<file path="config.mk">
export PLATFORM = asap7
export DESIGN_NAME = gelato_ibuffer_flat
export DESIGN_NICKNAME = d
export VERILOG_FILES = /design/src/rtl/gelato_ibuffer_pkg.sv /design/src/rtl/gelato_ibuffer_if.sv /design/src/rtl/gelato_ibuffer_chk.sv /design/src/rtl/gelato_ibuffer_queue.sv /design/src/rtl/gelato_ibuffer.sv /design/src/flat_wrapper.sv
export SDC_FILE = /design/constraint.sdc
export NUM_CORES = 2
export LEC_CHECK = 0
export BUFFER_PORTS_ARGS = -buffer_cell BUFx4_ASAP7_75t_R
export CAP_MARGIN = 15
export CORE_MARGIN = 2
export CORE_UTILIZATION = 30
export CORNER = TC
export CTS_CLUSTER_SIZE = 8
export DETAILED_ROUTE_END_ITERATION = 8
export GPL_ROUTABILITY_DRIVEN = 0
export HOLD_SLACK_MARGIN = 8.0
export SYNTH_ARGS = -nofsm -noshare
export SYNTH_HDL_FRONTEND = slang
export SYNTH_SLANG_ARGS = --single-unit
</file>
<file path="constraint.sdc">
# times in ps, capacitances in fF
create_clock -name clk -period 570 [get_ports clk]
set_input_delay 28.5 -clock clk [delete_from_list [all_inputs] [get_ports clk]]
set_output_delay 28.5 -clock clk [all_outputs]
set_load 2 [all_outputs]
</file>
<file path="src/rtl/gelato_ibuffer_pkg.sv">
// Shared types and sizing for the per-warp instruction buffer.
// The decoded-instruction struct is the common currency between decode and issue.
package gelato_ibuffer_pkg;

    localparam int IB_NUM_WARPS = 8;
    localparam int IB_DEPTH     = 2;
    localparam int IB_WID_W     = (IB_NUM_WARPS > 1) ? $clog2(IB_NUM_WARPS) : 1;

    typedef struct packed {
        logic [31:0] pc;
        logic [7:0]  opcode;
        logic [5:0]  rd;
        logic [5:0]  rs1;
        logic [5:0]  rs2;
        logic [3:0]  fu;
        logic        wr_en;
        logic        last;
        logic [31:0] imm;
    } inst_t;

    localparam int IB_INST_WIDTH = $bits(inst_t);

    function automatic logic [IB_WID_W-1:0] warp_inc(input logic [IB_WID_W-1:0] w);
        if (w == IB_WID_W'(IB_NUM_WARPS - 1)) begin
            return {IB_WID_W{1'b0}};
        end else begin
            return w + IB_WID_W'(1);
        end
    endfunction

endpackage

</file>
<file path="src/rtl/gelato_ibuffer_if.sv">
// Fetch/decode/issue-facing bundle of the instruction buffer.
// The buffer itself takes the slave view; the surrounding pipeline drives the master view.
interface gelato_ibuffer_if;
    import gelato_ibuffer_pkg::*;

    logic                    rsv_valid;
    logic [IB_WID_W-1:0]     rsv_warp_id;
    logic [IB_NUM_WARPS-1:0] warp_full;
    logic                    in_valid;
    logic [IB_WID_W-1:0]     in_warp_id;
    inst_t                   in_inst;
    logic                    flush_valid;
    logic [IB_WID_W-1:0]     flush_warp_id;
    logic                    out_valid;
    logic [IB_WID_W-1:0]     out_warp_id;
    inst_t                   out_inst;
    logic                    out_ready;

    modport master (
        output rsv_valid, rsv_warp_id, in_valid, in_warp_id, in_inst,
               flush_valid, flush_warp_id, out_ready,
        input  warp_full, out_valid, out_warp_id, out_inst
    );

    modport slave (
        input  rsv_valid, rsv_warp_id, in_valid, in_warp_id, in_inst,
               flush_valid, flush_warp_id, out_ready,
        output warp_full, out_valid, out_warp_id, out_inst
    );

endinterface

</file>
<file path="src/rtl/gelato_ibuffer_chk.sv">
// Protocol checks for the instruction buffer: no reservation on a full warp,
// no arrival for a warp that holds no credit. Both are ignored by the datapath.
module gelato_ibuffer_chk
    import gelato_ibuffer_pkg::*;
(
    input logic                    clk,
    input logic                    rst_n,
    input logic                    rdy,
    input logic                    rsv_valid,
    input logic [IB_WID_W-1:0]     rsv_warp_id,
    input logic                    in_valid,
    input logic [IB_WID_W-1:0]     in_warp_id,
    input logic [IB_NUM_WARPS-1:0] warp_full,
    input logic [IB_NUM_WARPS-1:0] no_credit
);

    a_rsv_on_full: assert property (@(posedge clk) disable iff (!rst_n)
        (rdy && rsv_valid) |-> !warp_full[rsv_warp_id])
        else $warning("gelato_ibuffer: reservation on full warp %0d ignored", rsv_warp_id);

    a_arrival_credit: assert property (@(posedge clk) disable iff (!rst_n)
        (rdy && in_valid) |-> !no_credit[in_warp_id])
        else $warning("gelato_ibuffer: arrival without credit on warp %0d ignored", in_warp_id);

endmodule

</file>
<file path="src/rtl/gelato_ibuffer_queue.sv">
// One warp's instruction FIFO with fetch credits and a stale-arrival drop counter.
// Reservations claim a slot at fetch time, so an accepted arrival always finds room.
module gelato_ibuffer_queue
    import gelato_ibuffer_pkg::*;
#(
    parameter int DEPTH = IB_DEPTH
) (
    input  logic  clk,
    input  logic  rst_n,
    input  logic  i_en,
    input  logic  i_rsv,
    input  logic  i_wr,
    input  inst_t i_data,
    input  logic  i_rd,
    input  logic  i_flush,
    output inst_t o_head,
    output logic  o_empty,
    output logic  o_full,
    output logic  o_no_credit
);

    localparam int CNT_W = $clog2(DEPTH + 1);
    localparam int PTR_W = (DEPTH > 1) ? $clog2(DEPTH) : 1;
    localparam logic [CNT_W-1:0] CNT_ZERO  = {CNT_W{1'b0}};
    localparam logic [CNT_W-1:0] CNT_DEPTH = CNT_W'(DEPTH);

    logic [CNT_W-1:0] r_count;
    logic [CNT_W-1:0] r_reserved;
    logic [CNT_W-1:0] r_drop;
    logic [PTR_W-1:0] r_head;
    logic [PTR_W-1:0] r_tail;
    inst_t            r_mem [DEPTH];

    logic             w_rsv_ok;
    logic             w_arr_ok;
    logic             w_drop_hit;
    logic             w_write;
    logic             w_read;
    logic [CNT_W-1:0] w_rsv_next;

    function automatic logic [PTR_W-1:0] ptr_inc(input logic [PTR_W-1:0] p);
        if (p == PTR_W'(DEPTH - 1)) begin
            return {PTR_W{1'b0}};
        end else begin
            return p + PTR_W'(1);
        end
    endfunction

    assign o_head      = r_mem[r_head];
    assign o_empty     = (r_count == CNT_ZERO);
    assign o_no_credit = (r_reserved == CNT_ZERO);
    assign o_full      = (({1'b0, r_count} + {1'b0, r_reserved}) == {1'b0, CNT_DEPTH});

    // Qualify requests; illegal reservations/arrivals and a write into a full FIFO are ignored
    always_comb begin
        w_rsv_ok   = i_rsv && !o_full;
        w_arr_ok   = i_wr && (r_reserved != CNT_ZERO);
        w_drop_hit = w_arr_ok && (r_drop != CNT_ZERO);
        w_write    = w_arr_ok && !w_drop_hit && !i_flush && (r_count != CNT_DEPTH);
        w_read     = i_rd && !i_flush && (r_count != CNT_ZERO);
        w_rsv_next = r_reserved + CNT_W'(w_rsv_ok) - CNT_W'(w_arr_ok);
    end

    // Queue state; a flush turns every still-outstanding credit into a pending drop
    always_ff @(posedge clk or negedge rst_n) begin
        if (!rst_n) begin
            r_count    <= CNT_ZERO;
            r_reserved <= CNT_ZERO;
            r_drop     <= CNT_ZERO;
            r_head     <= {PTR_W{1'b0}};
            r_tail     <= {PTR_W{1'b0}};
            for (int i = 0; i < DEPTH; i++) begin
                r_mem[i] <= inst_t'({IB_INST_WIDTH{1'b0}});
            end
        end else if (i_en) begin
            r_reserved <= w_rsv_next;
            if (i_flush) begin
                r_count <= CNT_ZERO;
                r_head  <= {PTR_W{1'b0}};
                r_tail  <= {PTR_W{1'b0}};
                r_drop  <= w_rsv_next;
            end else begin
                if (w_write) begin
                    r_mem[r_tail] <= i_data;
                    r_tail        <= ptr_inc(r_tail);
                end
                if (w_read) begin
                    r_head <= ptr_inc(r_head);
                end
                r_count <= r_count + CNT_W'(w_write) - CNT_W'(w_read);
                r_drop  <= r_drop - CNT_W'(w_drop_hit);
            end
        end
    end

endmodule

</file>
<file path="src/rtl/gelato_ibuffer.sv">
// Per-warp instruction buffer: NUM_WARPS credit-managed FIFOs feeding a single
// round-robin issue port. rdy low freezes all state and hides the issue port.
module gelato_ibuffer
    import gelato_ibuffer_pkg::*;
#(
    parameter int DEPTH = IB_DEPTH
) (
    input logic             clk,
    input logic             rst_n,
    input logic             rdy,
    gelato_ibuffer_if.slave bus
);

    logic [IB_NUM_WARPS-1:0] w_rsv;
    logic [IB_NUM_WARPS-1:0] w_wr;
    logic [IB_NUM_WARPS-1:0] w_rd;
    logic [IB_NUM_WARPS-1:0] w_flush;
    logic [IB_NUM_WARPS-1:0] w_empty;
    logic [IB_NUM_WARPS-1:0] w_full;
    logic [IB_NUM_WARPS-1:0] w_no_credit;
    logic [IB_NUM_WARPS-1:0] w_cand;
    inst_t                   w_head [IB_NUM_WARPS];

    logic [IB_WID_W-1:0]     r_rr;
    logic                    w_found;
    logic [IB_WID_W-1:0]     w_win;
    logic [IB_WID_W-1:0]     w_idx;
    logic                    w_hs;
    logic                    w_out_valid;
    logic [IB_WID_W-1:0]     w_out_wid;
    inst_t                   w_out_inst;

    for (genvar g = 0; g < IB_NUM_WARPS; g++) begin : g_q
        assign w_rsv[g]   = bus.rsv_valid   && (bus.rsv_warp_id   == IB_WID_W'(g));
        assign w_wr[g]    = bus.in_valid    && (bus.in_warp_id    == IB_WID_W'(g));
        assign w_flush[g] = bus.flush_valid && (bus.flush_warp_id == IB_WID_W'(g));
        assign w_rd[g]    = w_hs && (w_win == IB_WID_W'(g));

        gelato_ibuffer_queue #(.DEPTH(DEPTH)) u_queue (
            .clk         (clk),
            .rst_n       (rst_n),
            .i_en        (rdy),
            .i_rsv       (w_rsv[g]),
            .i_wr        (w_wr[g]),
            .i_data      (bus.in_inst),
            .i_rd        (w_rd[g]),
            .i_flush     (w_flush[g]),
            .o_head      (w_head[g]),
            .o_empty     (w_empty[g]),
            .o_full      (w_full[g]),
            .o_no_credit (w_no_credit[g])
        );
    end

    // A warp being flushed this cycle must not be offered to issue
    assign w_cand = ~w_empty & ~w_flush & {IB_NUM_WARPS{rdy}};
    assign w_hs   = w_found & bus.out_ready;

    // First candidate at or after the round-robin pointer, wrapping
    always_comb begin
        w_found = 1'b0;
        w_win   = {IB_WID_W{1'b0}};
        w_idx   = {IB_WID_W{1'b0}};
        for (int i = 0; i < IB_NUM_WARPS; i++) begin
            w_idx = IB_WID_W'((int'(r_rr) + i) % IB_NUM_WARPS);
            if (!w_found && w_cand[w_idx]) begin
                w_found = 1'b1;
                w_win   = w_idx;
            end else begin
                w_found = w_found;
            end
        end
    end

    // Issue port is all-zero whenever nothing is offered
    always_comb begin
        w_out_valid = w_found;
        if (w_found) begin
            w_out_wid  = w_win;
            w_out_inst = w_head[w_win];
        end else begin
            w_out_wid  = {IB_WID_W{1'b0}};
            w_out_inst = inst_t'({IB_INST_WIDTH{1'b0}});
        end
    end

    // Round-robin pointer only advances past a warp that actually issued
    always_ff @(posedge clk or negedge rst_n) begin
        if (!rst_n) begin
            r_rr <= {IB_WID_W{1'b0}};
        end else if (w_hs) begin
            r_rr <= warp_inc(w_win);
        end
    end

    assign bus.warp_full   = w_full;
    assign bus.out_valid   = w_out_valid;
    assign bus.out_warp_id = w_out_wid;
    assign bus.out_inst    = w_out_inst;

    gelato_ibuffer_chk u_chk (
        .clk         (clk),
        .rst_n       (rst_n),
        .rdy         (rdy),
        .rsv_valid   (bus.rsv_valid),
        .rsv_warp_id (bus.rsv_warp_id),
        .in_valid    (bus.in_valid),
        .in_warp_id  (bus.in_warp_id),
        .warp_full   (w_full),
        .no_credit   (w_no_credit)
    );

endmodule

</file>
<file path="src/flat_wrapper.sv">
// flat-port wrapper written by rule: the top's interface ports become plain ports
module gelato_ibuffer_flat import gelato_ibuffer_pkg::*;
#(
    parameter int DEPTH = IB_DEPTH
)
  (clk, rst_n, rdy, bus_rsv_valid, bus_rsv_warp_id, bus_in_valid, bus_in_warp_id, bus_in_inst, bus_flush_valid, bus_flush_warp_id, bus_out_ready, bus_warp_full, bus_out_valid, bus_out_warp_id, bus_out_inst);
  gelato_ibuffer_if bus_i ();
  input logic clk;
  input logic rst_n;
  input logic rdy;
  input wire logic [$bits(bus_i.rsv_valid)-1:0] bus_rsv_valid;
  input wire logic [$bits(bus_i.rsv_warp_id)-1:0] bus_rsv_warp_id;
  input wire logic [$bits(bus_i.in_valid)-1:0] bus_in_valid;
  input wire logic [$bits(bus_i.in_warp_id)-1:0] bus_in_warp_id;
  input wire logic [$bits(bus_i.in_inst)-1:0] bus_in_inst;
  input wire logic [$bits(bus_i.flush_valid)-1:0] bus_flush_valid;
  input wire logic [$bits(bus_i.flush_warp_id)-1:0] bus_flush_warp_id;
  input wire logic [$bits(bus_i.out_ready)-1:0] bus_out_ready;
  output wire logic [$bits(bus_i.warp_full)-1:0] bus_warp_full;
  output wire logic [$bits(bus_i.out_valid)-1:0] bus_out_valid;
  output wire logic [$bits(bus_i.out_warp_id)-1:0] bus_out_warp_id;
  output wire logic [$bits(bus_i.out_inst)-1:0] bus_out_inst;
  assign bus_i.rsv_valid = bus_rsv_valid;
  assign bus_i.rsv_warp_id = bus_rsv_warp_id;
  assign bus_i.in_valid = bus_in_valid;
  assign bus_i.in_warp_id = bus_in_warp_id;
  assign bus_i.in_inst = bus_in_inst;
  assign bus_i.flush_valid = bus_flush_valid;
  assign bus_i.flush_warp_id = bus_flush_warp_id;
  assign bus_i.out_ready = bus_out_ready;
  assign bus_warp_full = bus_i.warp_full;
  assign bus_out_valid = bus_i.out_valid;
  assign bus_out_warp_id = bus_i.out_warp_id;
  assign bus_out_inst = bus_i.out_inst;
  gelato_ibuffer #(.DEPTH(DEPTH)) u_core (.clk(clk), .rst_n(rst_n), .rdy(rdy), .bus(bus_i));
endmodule
</file>
==> results.md <==
GRT:
- The number of global-route vias before repair is 81,200.
- The remaining global-route overflow is 0.
- Global routing consumed, over all layers together, 9.68% of the routing resources.
- The first global-routing pass estimated 55.6 mm of wire.
- Entering global routing, the biggest net connects 114 pins.

Routing:
- Once detail routing completed, the nets flagged for antenna violations numbered 0.
- The mean routed wirelength per cell is 3.44 µm.
- After detailed routing, the number of vias per cell comes to 8.32.
- The number of vias after detailed routing is 97,600.
- The first detailed-routing pass ran for 6 iterations.
- The number of design-rule violations left by the first detailed-router iteration is 2,962.
- The total wirelength of the detailed-routed design is 40.3 mm.
- In the routed design, unresolved DRC markers number 0.

STA:
- The final number of max-transition violations is 92.
- Setup repair after global routing could not meet its margin everywhere.
- The final clock period utilization by the worst path is 133%.
- The final-layout worst hold slack is 36.1 ps.
- At the pin with the least slew margin, the transition time is 364 ps.
- The worst slew slack as a fraction of its limit is -13.9%.
- The final setup skew is 14.1 ps.
- The post-layout minimum cycle time is 756 ps.
- The highest attainable clock frequency is 1320 MHz.
- The number of endpoints with negative hold slack in the final report was 0.
- The worst setup slack after layout is -186 ps.
- Setup violations remaining at the end of the flow were counted as 119.

Clock tree:
- Counting along the longest clock path gives a buffer depth of 4.
- In this run, CTS created clock tree buffers numbering 222.
- The cell at the root of the clock tree is BUFx16f.
- The clock-pin slew on the worst setup and hold paths is 12 ps.
- Counting every sink on the clock net gives 1,603.
- The clock tree from TritonCTS is built.
- The clock latency on the worst-skew pair is 131 ps.
- CTS built an H-tree with a depth of 4.

Floorplan:
- The floorplan die area is 4700 µm².
- The floorplan has 238 rows.
- The height of the chip is 68.6 µm.
- The initial core utilization is 30.2%.
- The I/O pin count is 220.
- The floorplan step set the die width to 68.6 µm.
- The total core area is 4140 µm².

Run:
- The number of max-capacitance violations reported is 0.

Hold path:
- The cell depth of the worst hold path is 6.
- For hold timing, the worst endpoint is u_core.g_q[1].u_queue.r_mem[127]$_DFFE_PN0P_.
- The hold path startpoint is bus_in_inst[31].
- In this run the worst hold path is classified as primary input to register.

Synthesis:
- The number of instances in the synthesized netlist is 8,554.
- The Yosys warning count is 1.
- The register area share after synthesis is 48.6%.
- The average instance area after synthesis is 0.146 µm².
- The synthesized design contains 1,603 register bits.
- The count of different cell masters after synthesis is 43.
- In this run the cell area of the synthesized design comes to 1250 µm².

Worst setup path:
- The critical path class is register to output pin.
- The worst register-to-register path ends at u_core.g_q[6].u_queue.r_count[1]$_DFFE_PN0P_.
- STA classifies the critical path endpoint as an output pin.
- The data arrival time of the worst path is 728 ps.
- The launch instance of the worst register-to-register path is u_core.r_rr[0]$_DFFE_PN0P_.
- The worst register-to-register path has a depth of 19.
- Setup slack on the worst reg-to-reg path comes out at -52 ps.
- The kind of launch point of the worst setup path is a register.
- The peak fanout along the critical path is 10.
- The critical path data required time is 542 ps.
- The worst setup path startpoint is u_core.r_rr[0]$_DFFE_PN0P_.

Placement:
- The count of buffers inserted at the top-level ports is 219.
- The wire-length estimate of the detail-placed layout is 24.1 mm.
- The area after detailed placement is 1360 µm².
- The placed cell count is 10,700.

Run status:
- The flow ran to the end, but the final reports show violations.
- The checks that failed: slew limit, setup timing.

Layout:
- The final-stage net count is 11,100.
- After the flow finishes, the layout carries non-filler instances totaling 11,700.
- The finished cells cover 1530 µm².
- The repair_antennas step left the layout with diodes totalling 0.
- In the layout the commonest cells are DFFASRHQNx1 (1,603), TIEHIx1 (1,603), AO21x1 (1,428), NOR2x1 (1,193), NAND2x1 (757).
- Of the cells placed in the final design, the portion with a size suffix greater than 1 is 27.6%.
- The area growth from synthesis to layout is 22.5%.
## logic make-up after synthesis
| logic type | after synthesis | share of synthesized area, % |
|---|---|---|
| flip-flops | 1603 | 48.6 |
| XOR/XNOR | 39 | 0.500 |
| other | 1 | 0.00350 |
| AND/OR/NAND/NOR | 3000 | 21.3 |
| AO/OA/AOI/OAI | 2828 | 23.7 |
| buffers and inverters | 1083 | 5.85 |
## layer usage
| metal | part of all wire (%) | global-route usage [%] | wire length (µm) | vias to the layer above |
|---|---|---|---|---|
| M4 | 14 | 2.81 | 5480 | 723 |
| M5 | 2.4 | 1.64 | 970 | 10 |
| M3 | 48 | 19.5 | 19500 | 7913 |
| M2 | 36 | 23.2 | 14400 | 56500 |
| M1 | - | - | - | 32400 |
| M7 | 0.0050 | 0 | 2 | - |
| M6 | 0.022 | 0 | 9 | 4 |
## per-stage QoR
step	TNS, ps	setup WS (ps)	util, %
6_report	-17136	-186	37.0
5_1_grt	-20109	-211	37.0
4_1_cts	-19136	-203	36.5
3_5_place_dp	-4570	-64.5	32.7
3_3_place_gp	-4041	-60.5	32.7
2_1_floorplan	0	19.2	-
## cell usage after synthesis (all sizes together)
cell type,number,area (µm²)
AO33,2,0.292
AO31,5,1.17
OA21,417,42.6
INV,238,10.5
AO21,1429,125
AND2,481,42.1
NAND3,2,0.321
XOR2,11,1.76
AO221,298,43.4
OA22,5,0.729
AND3,66,5.77
BUF,845,62.7
OR3,126,11.0
AND4,137,14.0
NAND2,757,66.2
OR5,3,0.350
AO22,11,1.44
OA211,245,28.6
AND5,15,1.92
AOI221,7,1.43
OA31,5,1.09
XNOR2,28,4.49
NOR3,2,0.321
OAI21,219,25.5
AOI22,14,2.04
TIEHI,1,0.0437
AO211,2,0.467
AOI211,45,7.87
OAI22,9,1.31
NOR2,1195,105
OR2,113,9.89
AO32,15,1.75
OA33,1,0.146
OR4,103,10.5
DFFASRHQN,1603,608
AOI21,99,11.5
## cell type report
type                    instances  area [µm²]
tie cells                    1603        70.1
repair inverters                1       0.146
repair buffers               1466         151
fillers                     18800        2610
flip-flops and latches       1603         608
clock inverters                10        3.56
multi-input cells            5867         570
well taps                     716        20.9
inverters                     238        11.1
clock buffers                 225        96.4
## critical path, stage by stage (launching register included)
cell and delay (ps):
DFFASRHQNx1 73, BUFx3 30, OR4x1 38, OA211x2 41
OR4x1 48, AND5x2 41, AND5x1 25, AOI211x1 25
BUFx3 27, AO211x2 45, BUFx6f 32, BUFx3 30
OAI21x1 9, AO221x1 32, OA211x2 46, BUFx4 34
## registers in the layout, summed over array words and instances, names as in the netlist
register                       flops
u_core.r_rr                        3
u_core.g_q.u_queue.r_tail          8
u_core.g_q.u_queue.r_reserved     16
u_core.g_q.u_queue.r_mem        1536
u_core.g_q.u_queue.r_head          8
u_core.g_q.u_queue.r_drop         16
u_core.g_q.u_queue.r_count        16
## how the worst max path moves through the flow
stage | endpoint | slack, ps | cells after the start
final | bus_out_inst[18] | -186 | 15
after detailed placement | bus_out_inst[73] | -65 | 14
after CTS | bus_out_inst[28] | -203 | 16
after global routing | bus_out_inst[32] | -211 | 19
after floorplan | bus_out_inst[80] | 19 | 15
after global placement | bus_out_inst[73] | -61 | 14
## repair_timing
item,in CTS,in global routing
resized for setup,50,302
pin swaps,20,134
hold buffers,684,0
endpoints found under the setup margin,122,120
cloned,4,25
setup buffers,18,49
endpoints found under the hold margin,2700,0
Power is not shown: default switching activity piles up to over one toggle a cycle in this logic, so the estimate is an artifact.
